[src/rtl/mips_muldiv_pkg.sv]
// Shared definitions for the HI/LO multiply/divide sequencer.
//   op_e        : encoding of the 2-bit op field from decode
//   state_e     : sequencer FSM states
//   ITER_COUNT  : number of radix-2 iteration steps per operation
//   CNT_W       : width of the iteration counter (holds 0..ITER_COUNT)
package mips_muldiv_pkg;

    typedef enum logic [1:0] {
        OP_DIVU  = 2'd0,
        OP_DIV   = 2'd1,
        OP_MULTU = 2'd2,
        OP_MULT  = 2'd3
    } op_e;

    typedef enum logic [1:0] {
        S_IDLE  = 2'd0,
        S_ITER  = 2'd1,
        S_FIXUP = 2'd2
    } state_e;

    localparam int ITER_COUNT = 32;
    localparam int CNT_W      = $clog2(ITER_COUNT) + 1;

endpackage

[src/rtl/muldiv_sequencer_div_step.sv]
// div_step: one combinational restoring-division step.
//   rem       in  : partial remainder (always < divisor for a non-zero divisor)
//   quot      in  : dividend bits still to be consumed, quotient bits so far in the LSBs
//   divisor   in  : unsigned divisor
//   rem_next  out : remainder after the trial subtract
//   quot_next out : quotient register shifted left with the new quotient bit
module div_step
    import mips_muldiv_pkg::*;
#(
    parameter int WIDTH = 32
) (
    input  logic [WIDTH-1:0] rem,
    input  logic [WIDTH-1:0] quot,
    input  logic [WIDTH-1:0] divisor,
    output logic [WIDTH-1:0] rem_next,
    output logic [WIDTH-1:0] quot_next
);

    logic [WIDTH:0] shifted;
    logic [WIDTH:0] diff;

    // Shift the next dividend bit into the remainder; one extra bit keeps the
    // trial subtract exact, so diff's MSB is a clean borrow flag.
    assign shifted   = {rem, quot[WIDTH-1]};
    assign diff      = shifted - {1'b0, divisor};
    assign rem_next  = diff[WIDTH] ? shifted[WIDTH-1:0] : diff[WIDTH-1:0];
    assign quot_next = {quot[WIDTH-2:0], ~diff[WIDTH]};

endmodule

[src/rtl/muldiv_sequencer.sv]
// muldiv_sequencer: multi-cycle controller for the HI/LO arithmetic resource.
// Runs DIV/DIVU (and MULT/MULTU when MULDIV_MULT_EN is defined) as 32 radix-2
// steps followed by a sign-fixup cycle that writes HI/LO, and services
// MTHI/MTLO while idle. Latency is 33 cycles from accept to the HI/LO write.
// Optional feature macro: MULDIV_MULT_EN (adds the shift-add multiplier).
// Ports:
//   clk, reset        : clock, asynchronous active-high reset
//   start, op         : issue an arithmetic op (0=DIVU 1=DIV 2=MULTU 3=MULT)
//   rs_val, rt_val    : dividend/multiplicand, divisor/multiplier
//   hi_we, lo_we      : MTHI / MTLO write strobes, data on wdata
//   rd_req            : MFHI/MFLO in decode
//   busy              : operation in flight
//   stall             : pipeline must hold the current HI/LO request
//   done              : one-cycle pulse after HI/LO take a result
//   hi, lo            : HI and LO registers
module muldiv_sequencer
    import mips_muldiv_pkg::*;
#(
    parameter int WIDTH = 32
) (
    input  logic             clk,
    input  logic             reset,
    input  logic             start,
    input  logic [1:0]       op,
    input  logic [WIDTH-1:0] rs_val,
    input  logic [WIDTH-1:0] rt_val,
    input  logic             hi_we,
    input  logic             lo_we,
    input  logic [WIDTH-1:0] wdata,
    input  logic             rd_req,
    output logic             busy,
    output logic             stall,
    output logic             done,
    output logic [WIDTH-1:0] hi,
    output logic [WIDTH-1:0] lo
);

    localparam logic [CNT_W-1:0] CNT_LAST = CNT_W'(ITER_COUNT - 1);

    state_e           state;
    state_e           next_state;
    logic [CNT_W-1:0] counter;
    logic [WIDTH-1:0] rem;
    logic [WIDTH-1:0] quot;
    logic [WIDTH-1:0] divisor;
    logic [WIDTH-1:0] rs_orig;
    logic             neg_res;
    logic             neg_rem;
    logic             div_zero;

    logic             op_signed;
    logic             op_ok;
    logic             accept;
    logic             rs_neg;
    logic             rt_neg;
    logic [WIDTH-1:0] rs_abs;
    logic [WIDTH-1:0] rt_abs;
    logic [WIDTH-1:0] rem_next;
    logic [WIDTH-1:0] quot_next;
    logic [WIDTH-1:0] res_hi;
    logic [WIDTH-1:0] res_lo;

    // Signed ops work on magnitudes; the sign flags captured at accept are
    // applied once in FIXUP.
    assign op_signed = (op == OP_DIV) || (op == OP_MULT);
    assign rs_neg    = op_signed & rs_val[WIDTH-1];
    assign rt_neg    = op_signed & rt_val[WIDTH-1];
    assign rs_abs    = rs_neg ? -rs_val : rs_val;
    assign rt_abs    = rt_neg ? -rt_val : rt_val;

`ifdef MULDIV_MULT_EN
    logic               is_mul;
    logic [WIDTH:0]     mul_sum;
    logic [2*WIDTH-1:0] prod_abs;
    logic [2*WIDTH-1:0] prod_fix;

    // Multiply keeps the partial product in rem and the multiplier in quot;
    // each step conditionally adds the multiplicand and shifts right by one.
    assign op_ok    = 1'b1;
    assign mul_sum  = {1'b0, rem} + (quot[0] ? {1'b0, divisor} : {(WIDTH+1){1'b0}});
    assign prod_abs = {rem, quot};
    assign prod_fix = neg_res ? -prod_abs : prod_abs;
`else
    // Without the multiplier, multiply opcodes are simply not accepted.
    assign op_ok = ~op[1];
`endif

    assign accept = (state == S_IDLE) && start && op_ok;
    assign busy   = (state != S_IDLE);
    assign stall  = busy & (start | rd_req | hi_we | lo_we);

    div_step #(.WIDTH(WIDTH)) u_div_step (
        .rem       (rem),
        .quot      (quot),
        .divisor   (divisor),
        .rem_next  (rem_next),
        .quot_next (quot_next)
    );

    // State register.
    always_ff @(posedge clk or posedge reset) begin
        if (reset) begin
            state <= S_IDLE;
        end else begin
            state <= next_state;
        end
    end

    // Next-state logic: IDLE -> ITER on accept, ITER for ITER_COUNT edges,
    // then a single FIXUP cycle back to IDLE.
    always_comb begin
        next_state = state;
        case (state)
            S_IDLE:  if (accept) next_state = S_ITER;
            S_ITER:  if (counter == CNT_LAST) next_state = S_FIXUP;
            S_FIXUP: next_state = S_IDLE;
            default: next_state = S_IDLE;
        endcase
    end

    // Final HI/LO values: quotient takes the XOR of the operand signs,
    // remainder the dividend's sign. Divide-by-zero returns all-ones and the
    // untouched dividend regardless of what the iteration produced.
    always_comb begin
        res_lo = neg_res ? -quot : quot;
        res_hi = neg_rem ? -rem : rem;
        if (div_zero) begin
            res_lo = '1;
            res_hi = rs_orig;
        end
`ifdef MULDIV_MULT_EN
        if (is_mul) begin
            res_hi = prod_fix[2*WIDTH-1:WIDTH];
            res_lo = prod_fix[WIDTH-1:0];
        end
`endif
    end

    // Datapath: MT writes and operand capture while idle, one radix-2 step
    // per ITER edge, HI/LO write plus done pulse on the FIXUP edge.
    always_ff @(posedge clk or posedge reset) begin
        if (reset) begin
            hi       <= '0;
            lo       <= '0;
            done     <= 1'b0;
            counter  <= '0;
            rem      <= '0;
            quot     <= '0;
            divisor  <= '0;
            rs_orig  <= '0;
            neg_res  <= 1'b0;
            neg_rem  <= 1'b0;
            div_zero <= 1'b0;
`ifdef MULDIV_MULT_EN
            is_mul   <= 1'b0;
`endif
        end else begin
            done <= 1'b0;
            case (state)
                S_IDLE: begin
                    if (hi_we) hi <= wdata;
                    if (lo_we) lo <= wdata;
                    if (accept) begin
                        counter  <= '0;
                        rem      <= '0;
                        quot     <= rs_abs;
                        divisor  <= rt_abs;
                        rs_orig  <= rs_val;
                        neg_res  <= rs_neg ^ rt_neg;
                        neg_rem  <= rs_neg;
                        div_zero <= (rt_val == '0);
`ifdef MULDIV_MULT_EN
                        is_mul   <= op[1];
`endif
                    end
                end
                S_ITER: begin
                    counter <= counter + CNT_W'(1);
`ifdef MULDIV_MULT_EN
                    if (is_mul) begin
                        rem  <= mul_sum[WIDTH:1];
                        quot <= {mul_sum[0], quot[WIDTH-1:1]};
                    end else begin
                        rem  <= rem_next;
                        quot <= quot_next;
                    end
`else
                    rem  <= rem_next;
                    quot <= quot_next;
`endif
                end
                S_FIXUP: begin
                    hi   <= res_hi;
                    lo   <= res_lo;
                    done <= 1'b1;
                end
                default: ;
            endcase
        end
    end

endmodule

[config.mk]
export PLATFORM = asap7
export DESIGN_NAME = muldiv_sequencer
export DESIGN_NICKNAME = d
export VERILOG_FILES = /design/src/rtl/mips_muldiv_pkg.sv /design/src/rtl/muldiv_sequencer_div_step.sv /design/src/rtl/muldiv_sequencer.sv
export SDC_FILE = /design/constraint.sdc
export NUM_CORES = 1
export LEC_CHECK = 0
export BUFFER_PORTS_ARGS = -buffer_cell BUFx4_ASAP7_75t_R
export CAP_MARGIN = 20
export CORE_ASPECT_RATIO = 0.5
export CORE_MARGIN = 1
export CORE_UTILIZATION = 40
export CORNER = TC
export DETAILED_ROUTE_END_ITERATION = 16
export PLACE_DENSITY_LB_ADDON = 0.2
export REMOVE_ABC_BUFFERS = 1
export SLEW_MARGIN = 5
export SYNTH_ARGS = -nofsm -noshare
export SYNTH_HDL_FRONTEND = slang
export SYNTH_SLANG_ARGS = --single-unit
export TNS_END_PERCENT = 50
[constraint.sdc]
# times in ps, capacitances in fF
create_clock -name clk -period 730 [get_ports clk]
set_input_delay 146 -clock clk [delete_from_list [all_inputs] [get_ports clk]]
set_output_delay 146 -clock clk [all_outputs]
set_load 2 [all_outputs]
==> results.cfg, run 1 <==
[run_status]
outcome = finished, final reports clean

[job]
cap_violations = 0

[setup_path]
cp-start-kind = register
cp_slowest_cell = DFFASRHQNx1
cpMostUsedCell = NOR2x1
cp-end-kind = register
slowest_delay_ps = 84
arrival_ps = 615
path_cells = INVx1 > FAx1 > NOR2x1 > MAJx2 > OA21x2 > NOR2x1 > OA211x2 > NOR2x1 > AO221x1 > BUFx3 > AND2x2 > XNOR2x2 > AO32x1
required_ps = 792
crit_fanout = 29
worstSetupPathType = register to register

[placed_design]
gp_congestion = 0.5796
placed_area_um2 = 253.3
io_buffers = 170
placed_cells = 2158
post-dp-hpwl_um = 4084

[timing]
setup_viol = 0
period_needed_ps = 553.0
fin_crit_sh_pct = 75.75
relSlewSlack_pct = 33.61
tightestPinTransition_ps = 212.4
final.setup_skew_ps = 8.454
fmax_ghz = 1.808
tns_ps = 0
rsz0062_at_grt = no
slew_violations = 0
hold_viol_final = 0

[clock_network]
clockRootBuffer = BUFx8
cts_inserted_buffers = 14
clk_latency_ps = 84
htree_levels = 1
postCtsSetupBuffers = 0
cts.hold.buffers_added = 0
cts.clk_slew.worst_paths_ps = 16
tritoncts = built
cts_resized = 0
cts_buffer_depth = 3
clkSinkCount = 204

[cells_and_area]
finalInstanceArea_um2 = 259.2
instances_no_fill = 2182
drive_gt1_share_pct = 35.24
num-nets-final = 2124
syn_to_final_growth_pct = 13.67
final_common_cell = AO21x1
diodes = 0
layout_common_cells = AO21x1 (205), DFFASRHQNx1 (204), TIEHIx1 (204)

[power]
p_seq_share_pct = 28.7
netSwitchingFraction_pct = 39.63
power_density_mw_per_mm2 = 10770
combPwrFrac_pct = 61.5
clkPwrFrac_pct = 9.9
p_int_mw = 1.685
irDropWorstVdd_mv = 4.340
p_switching_mw = 1.106
p_leak_nw = 187.9

[logic_synthesis]
ys_ff_latch = 204
synth_cell_type_count = 37
ys_seq_area_share_pct = 33.92
syn_inst = 1712
syn_area_um2 = 228.0
yosys_warnings = 1
syn_area_per_cell_um2 = 0.1332

[floorplanning]
rows = 62
coreArea_um2 = 564.1
die_area_um2 = 675.3
top_level_ports = 171
die_h_um = 18.88
start_util_pct = 40.42
die_w_um = 35.76

[route]
via_count = 17050
drc = 0
drt_iter0_markers = 356
drt-pass1-iter-count = 4
vias_per_cell = 7.814
ant_nets = 0
wl_um = 5619
wl_per_cell_um = 2.575

[global_route]
grt_usage_pct = 9.843
grt_max_degree = 138
grt.overflow.total = 0
grt_pass1_wl_um = 8478
grt_pass1_vias = 15074

[worst_hold_path]
hold_path_class = register to register
==> sequential cells by signal (all words and copies together) (netlist names) <==
name / count
counter: 6
div_zero: 1
divisor: 32
done: 1
hi: 32
lo: 32
neg_rem: 1
neg_res: 1
quot: 32
rem: 32
rs_orig: 32
state: 2
==> Yosys cell counts, drive strengths merged <==
master	instances	share of area, %
AND2	84	3.2
AND3	64	2.5
AND4	17	0.76
AND5	6	0.31
AO21	205	7.9
AO211	2	0.20
AO22	12	0.69
AO221	21	1.3
AO32	31	1.6
AOI21	24	1.2
AOI211	7	0.54
AOI22	35	2.2
AOI221	4	0.36
BUF	101	3.2
DFFASRHQN	204	34
FA	1	0.090
INV	177	3.4
MAJ	9	0.52
NAND2	119	4.6
NAND3	14	0.98
NOR2	61	2.3
NOR3	1	0.070
OA21	120	5.4
OA211	58	3.0
OA22	1	0.064
OA221	1	0.10
OA222	1	0.077
OA31	3	0.29
OAI21	31	1.6
OAI22	11	0.70
OR2	40	1.5
OR3	47	1.8
OR4	12	0.54
OR5	6	0.31
TIEHI	1	0.019
XNOR2	151	11
XOR2	30	2.1
==> routing by layer <==
metal / global-route usage, % / vias up / wire length, um
M1: - / 6312 / -
M2: 25.63 / 9630 / 2396
M3: 18.21 / 922 / 2498
M4: 1.685 / 186 / 453
M5: 2.847 / 0 / 270
M6: 0 / 0 / 0
M7: 0 / - / 0
==> critical path: cells and delay by family, from the launching register on <==
kind	cells	cell delay, ps
simple gates	4	101
buf+inv	2	88
fa+ha+maj	2	93
compound gates	4	126
xor+xnor	1	28
flops	1	84
==> through the flow <==
stage | power [mW] | utilization (%) | setup slack [ps] | hold WS [ps]
floorplan | 2.211 | - | -90.73 | 55.18
global placement | 2.511 | 44.90 | 100.5 | 56.91
detailed placement | 2.517 | 44.90 | 98.85 | 57.49
CTS | 2.791 | 45.87 | 181.1 | 56.99
global route | 2.896 | 45.95 | 159.7 | 58.59
finish | 2.791 | 45.95 | 177.0 | 56.72
==> area by class of cell <==
cell class | instances | area (um^2)
Multi-Input combinational cell | 1229 | 135.5
Inverter | 177 | 7.800
Clock buffer | 19 | 5.059
Fill cell | 2990 | 304.9
Tap cell | 156 | 4.549
Timing Repair Buffer | 189 | 19.60
Tie cell | 204 | 8.923
Clock inverter | 4 | 0.3937
Sequential cell | 204 | 77.33
==> final timing paths <==
| path | startpoint | endpoint | slack (ps) | cells after the start |
|---|---|---|---|---|
| max reg2reg | rem[0]$_DFFE_PP0P_ | rem[9]$_DFFE_PP0P_ | 177 | 13 |
| max in group asynchronous | reset | quot[6]$_DFFE_PP0P_ | 421 | 4 |
| max | rem[0]$_DFFE_PP0P_ | rem[9]$_DFFE_PP0P_ | 177 | 13 |
| min in group asynchronous | reset | hi[27]$_DFFE_PP0P_ | 99 | 2 |
| min reg2reg | hi[18]$_DFFE_PP0P_ | hi[18]$_DFFE_PP0P_ | 57 | 1 |
| min | hi[18]$_DFFE_PP0P_ | hi[18]$_DFFE_PP0P_ | 57 | 1 |
==> power groups by stage <==
stage                     registers [mW]  clock network (mW)  logic, mW
after floorplan                    0.788                   0       1.42
after global placement             0.805                   0       1.71
after detailed placement           0.807                   0       1.71
after CTS                          0.799               0.278       1.71
after global routing               0.815               0.289       1.79
final                              0.800               0.275       1.71
==> cell families (layout without fill, tap and decap cells) <==
| family | count (synthesis) | count (layout) | synth area share [%] |
|---|---|---|---|
| AOI/OAI and AO/OA | 567 | 567 | 27.21 |
| xor gates and xnor gates | 181 | 181 | 12.73 |
| adders and majority gates | 10 | 10 | 0.6075 |
| buffers and inverters | 278 | 389 | 6.625 |
| DFF | 204 | 204 | 33.92 |
| other | 1 | 204 | 0.01918 |
| and+or+nand+nor | 471 | 471 | 18.89 |
(Power assumes the default switching activity.)
==> run 2: changes to the inputs <==
==> constraint.sdc (replaced) <==
# times in ps, capacitances in fF
create_clock -name clk -period 500 [get_ports clk]
set_input_delay 100 -clock clk [delete_from_list [all_inputs] [get_ports clk]]
set_output_delay 100 -clock clk [all_outputs]
set_load 2 [all_outputs]
==> results.cfg, run 2 (synthesized netlist as in run 1, its figures left out) <==
[run_status]
outcome = finished, final reports clean

[route]
routed.top_layer = M5
wl_m2_um = 2429
drt_iter0_markers = 402
dr_wl_m4_um = 492
drt-pass1-iter-count = 4
wl_per_cell_um = 2.560
via_count = 17473
ant_nets = 0
wl_m3_um = 2593
drc = 0
vias_per_cell = 7.783
wl_um = 5748

[clock_network]
cts_resized = 0
htree_levels = 1
cts.hold.buffers_added = 0
cts_buffer_depth = 3
clockRootBuffer = BUFx8
clkSinkCount = 204
postCtsSetupBuffers = 0
cts_inserted_buffers = 13
clk_latency_ps = 85
cts.clk_slew.worst_paths_ps = 18
tritoncts = built

[placed_design]
post-dp-hpwl_um = 4316
gp_congestion = 0.5840
placed_cells = 2224
io_buffers = 170

[power]
power_density_mw_per_mm2 = 15610
irDropWorstVdd_mv = 5.430
p_leak_nw = 195.0

[floorplanning]
die_area_um2 = 675.3
top_level_ports = 171
coreArea_um2 = 564.1
start_util_pct = 40.42
die_w_um = 35.76
rows = 62
die_h_um = 18.88

[cells_and_area]
syn_to_final_growth_pct = 15.83
seqCellArea_um2 = 77.33
drive_gt1_share_pct = 37.19
diodes = 0
num-nets-final = 2188
fillers = 3020
post-route-util_pct = 46.82
final_common_cell = AO21x1
layout_common_cells = AO21x1 (205), DFFASRHQNx1 (204), TIEHIx1 (204)
multi_input_area_um2 = 135.5
instances_no_fill = 2245

[timing]
fin_crit_sh_pct = 97.56
hold_viol_final = 0
relSlewSlack_pct = 36.29
setup_viol = 0
period_needed_ps = 487.8
tightestPinTransition_ps = 203.9
fmax_ghz = 2.050
slew_violations = 0
final.setup_skew_ps = 9.581
timing.hold.ws_ps = 46.29
tns_ps = 0
rsz0062_at_grt = no

[global_route]
grt_pass1_wl_um = 8601
grt_pass1_vias = 15315
grt.overflow.total = 0
grt_max_degree = 68
grt_usage_pct = 10.03

[setup_path]
cp-start-kind = register
path_buf_inv = 2
cp_top_family = compound AO/OA/AOI/OAI gates
path_cells = INVx1 > NAND2x1 > FAx1 > NOR2x1 > MAJx2 > OA21x2 > NOR2x1 > OA211x2 > NOR2x1 > AO221x1 > BUFx6f > AND2x2 > XNOR2x2 > AO32x1
worstSetupPathType = register to register
slowest_delay_ps = 56
cpMostUsedCell = NOR2x1
arrival_ps = 549
cp-end-kind = register
crit_fanout = 30
required_ps = 561
cp_slowest_cell = DFFASRHQNx1

[worst_hold_path]
hold_path_class = primary input to register

[job]
cap_violations = 0
[run 2: cell types whose count changed in the layout (fill, tap and decap cells not counted)]
| cell | delta |
|---|---|
| BUFx3 | +63 |
| BUFx10 | -1 |
| BUFx16f | -2 |
| INVx4 | -2 |
| BUFx2 | +1 |
| BUFx8 | +2 |
| BUFx6f | +3 |
| BUFx24 | -1 |
[run 2: path summary, 6_finish.rpt]
kind | from | to | slack, ps | cells after the start
max in group asynchronous | reset | rs_orig[14]$_DFFE_PP0P_ | 309 | 3
min | rs_val[13] | rs_orig[13]$_DFFE_PP0P_ | 46 | 3
min in group asynchronous | reset | hi[27]$_DFFE_PP0P_ | 50 | 2
min reg2reg | hi[18]$_DFFE_PP0P_ | hi[18]$_DFFE_PP0P_ | 57 | 1
max | divisor[0]$_DFFE_PP0P_ | rem[13]$_DFFE_PP0P_ | 12 | 14
max reg2reg | divisor[0]$_DFFE_PP0P_ | rem[13]$_DFFE_PP0P_ | 12 | 14
[run 2: worst reg2reg max path: stages, from the launching register on]
cell,delay [ps]
DFFASRHQNx1,56
INVx1,20
NAND2x1,15
FAx1,46
NOR2x1,24
MAJx2,35
OA21x2,30
NOR2x1,20
OA211x2,38
NOR2x1,20
AO221x1,41
BUFx6f,32
AND2x2,39
XNOR2x2,28
AO32x1,24
[run 2: per-stage QoR]
stage / setup WS [ps] / cell area [um^2] / power [mW]
6_report: 12.18 / 264.1 / 4.123
2_1_floorplan: -320.7 / 229.5 / 3.228
3_5_place_dp: -41.88 / 259.2 / 3.752
5_1_grt: 3.782 / 264.1 / 4.281
4_1_cts: 18.12 / 264.1 / 4.124
3_3_place_gp: -40.25 / 259.2 / 3.741
[run 2: per-layer routing]
metal | vias up | track usage, %
M4 | 187 | 1.742
M5 | 0 | 2.532
M7 | - | 0
M3 | 956 | 18.46
M6 | 0 | 0
M1 | 6439 | -
M2 | 9891 | 26.52
[run 2: cell type report]
type / count / share of cell area, %
Clock inverter: 2 / 0.08281
Inverter: 177 / 2.954
Sequential cell: 204 / 29.28
Multi-Input combinational cell: 1229 / 51.32
Timing Repair Buffer: 254 / 9.507
Tie cell: 204 / 3.379
Tap cell: 156 / 1.723
Clock buffer: 19 / 1.756
[run 2: report_power, final]
group,switching (mW),total [mW],internal [mW]
clock,0.181,0.375,0.195
combinational,1.18,2.62,1.44
sequential,0.269,1.13,0.861
total,1.63,4.12,2.50
==> run 3: changes to the inputs <==
--- a/config.mk
+++ b/config.mk
@@ -13,6 +13,7 @@
 export CORNER = TC
 export DETAILED_ROUTE_END_ITERATION = 16
 export PLACE_DENSITY_LB_ADDON = 0.2
+export RECOVER_POWER = 25
 export REMOVE_ABC_BUFFERS = 1
 export SLEW_MARGIN = 5
 export SYNTH_ARGS = -nofsm -noshare
==> results.cfg, run 3 (synthesized netlist as in run 1, its figures left out) <==
[setup_path]
cp_top_family = compound AO/OA/AOI/OAI gates
arrival_ps = 549
cp-end-kind = register
crit_fanout = 30
r2r-end = rem[13]$_DFFE_PP0P_
worstReg2RegStart = divisor[0]$_DFFE_PP0P_
cp_slowest_cell = DFFASRHQNx1
reg2reg_slack_ps = 12
path_cells = INVx1 > NAND2x1 > FAx1 > NOR2x1 > MAJx2 > OA21x2 > NOR2x1 > OA211x2 > NOR2x1 > AO221x1 > BUFx6f > AND2x2 > XNOR2x2 > AO32x1
reg2reg_depth = 14
required_ps = 561
worstSetupPathType = register to register
cpMostUsedCell = NOR2x1
path_buf_inv = 2
slowest_delay_ps = 56
cp-start-kind = register

[worst_hold_path]
min_to = rs_orig[13]$_DFFE_PP0P_
min-delay-start = rs_val[13]
whs_path_depth = 3
hold_path_class = primary input to register

[cells_and_area]
num-nets-final = 2188
layout_common_cells = AO21x1 (205), DFFASRHQNx1 (204), TIEHIx1 (204)
syn_to_final_growth_pct = 15.74
finalInstanceArea_um2 = 263.9
drive_gt1_share_pct = 37.15
instances_no_fill = 2245
diodes = 0
final_common_cell = AO21x1

[route]
drt-pass1-iter-count = 4
drt_iter0_markers = 414
wl_m2_um = 2429
drc = 0
dr_wl_m4_um = 498
wl_um = 5745
wl_m3_um = 2581
wl_per_cell_um = 2.559
via_count = 17546
ant_nets = 0
vias_per_cell = 7.816

[global_route]
grt_pass1_vias = 15315
grt.overflow.total = 0
grt_max_degree = 68
grt_usage_pct = 10.03
grt_pass1_wl_um = 8601

[run_status]
violations = capacitance limit, slew limit
outcome = finished, violations left

[placed_design]
placed_area_um2 = 259.2
io_buffers = 170
gp_congestion = 0.5840
pre_cts_ws_ps = -41.88
placed_cells = 2224
post-dp-hpwl_um = 4316

[timing]
fin_crit_sh_pct = 97.55
fin_ws_ps = 12.23
relSlewSlack_pct = -88.12
fmax_ghz = 2.050
slew_violations = 68
final.setup_skew_ps = 9.535
hold_viol_final = 0
rsz0062_at_grt = no
setup_viol = 0
tightestPinTransition_ps = 602.0
period_needed_ps = 487.8
timing.hold.ws_ps = 46.07

[floorplanning]
die_h_um = 18.88
rows = 62
start_util_pct = 40.42
die_w_um = 35.76
coreArea_um2 = 564.1
top_level_ports = 171
die_area_um2 = 675.3

[power]
irDropWorstVdd_mv = 5.431
clkPwrFrac_pct = 9.1
p_leak_nw = 194.7
finalPower_mw = 4.123
p_int_mw = 2.496
combPwrFrac_pct = 63.5
p_switching_mw = 1.626
power_density_mw_per_mm2 = 15620
netSwitchingFraction_pct = 39.44
p_seq_share_pct = 27.4

[clock_network]
cts.hold.buffers_added = 0
cts.clk_slew.worst_paths_ps = 18
cts_resized = 0
clockRootBuffer = BUFx8
tritoncts = built
postCtsSetupBuffers = 0
cts_buffer_depth = 3
clk_latency_ps = 85
cts_inserted_buffers = 13
htree_levels = 1
clkSinkCount = 204

[job]
cap_violations = 1
## run 3: cell types whose count changed in the layout (fill, tap and decap cells not counted)
| cell | previous run | this run |
|---|---|---|
| BUFx2 | 2 | 5 |
| BUFx3 | 78 | 76 |
| INVx4 | 1 | 0 |
| BUFx10 | 3 | 2 |
| INVx1 | 175 | 176 |
## run 3: cell type report
type	count	area, um^2
Clock inverter	2	0.2187
Sequential cell	204	77.33
Multi-Input combinational cell	1229	135.5
Tap cell	156	4.549
Timing Repair Buffer	254	24.95
Fill cell	3027	300.2
Clock buffer	19	4.636
Tie cell	204	8.923
Inverter	177	7.757
## run 3: worst reg2reg max path, delay by kind of cell (launching register included)
kind,cells,stage delay (ps)
XOR/XNOR,1,28
AND/OR/NAND/NOR,5,118
adder cells (fa/ha/maj),2,82
flip-flops,1,56
AO/OA/AOI/OAI,4,133
buffers and inverters,2,52
## run 3: worst max-delay path by stage
stage / startpoint / to / slack (ps) / depth (start not counted)
final: divisor[0]$_DFFE_PP0P_ / rem[13]$_DFFE_PP0P_ / 12 / 14
after global routing: divisor[0]$_DFFE_PP0P_ / rem[6]$_DFFE_PP0P_ / 4 / 14
after CTS: divisor[0]$_DFFE_PP0P_ / rem[13]$_DFFE_PP0P_ / 18 / 14
after detailed placement: rt_val[4] / div_zero$_DFFE_PP0P_ / -42 / 11
after global placement: rt_val[4] / div_zero$_DFFE_PP0P_ / -40 / 11
after floorplan: state[0]$_DFFE_PP0P_ / quot[11]$_DFFE_PP0P_ / -321 / 5
## run 3: layer usage
metal  track usage, %  vias to the layer above  part of all wire [%]
M7                  0                        -                     0
M6                  0                        0                     0
M5              2.532                        0                   4.1
M4              1.742                      196                   8.7
M3              18.46                      989                    45
M2              26.52                     9922                    42
M1                  -                     6439                     -
## run 3: stage by stage
step	util, %	TNS (ps)
after floorplan	-	-62133
after global placement	45.96	-191.8
after detailed placement	45.96	-215.4
after CTS	46.82	0
after global routing	46.78	0
final	46.78	0
## run 3: power groups by stage
stage | Sequential [mW] | Clock [mW] | Combinational, mW
4_1_cts | 1.13 | 0.378 | 2.62
5_1_grt | 1.15 | 0.393 | 2.74
3_3_place_gp | 1.14 | 0 | 2.60
3_5_place_dp | 1.14 | 0 | 2.61
2_1_floorplan | 1.15 | 0 | 2.08
6_report | 1.13 | 0.374 | 2.62
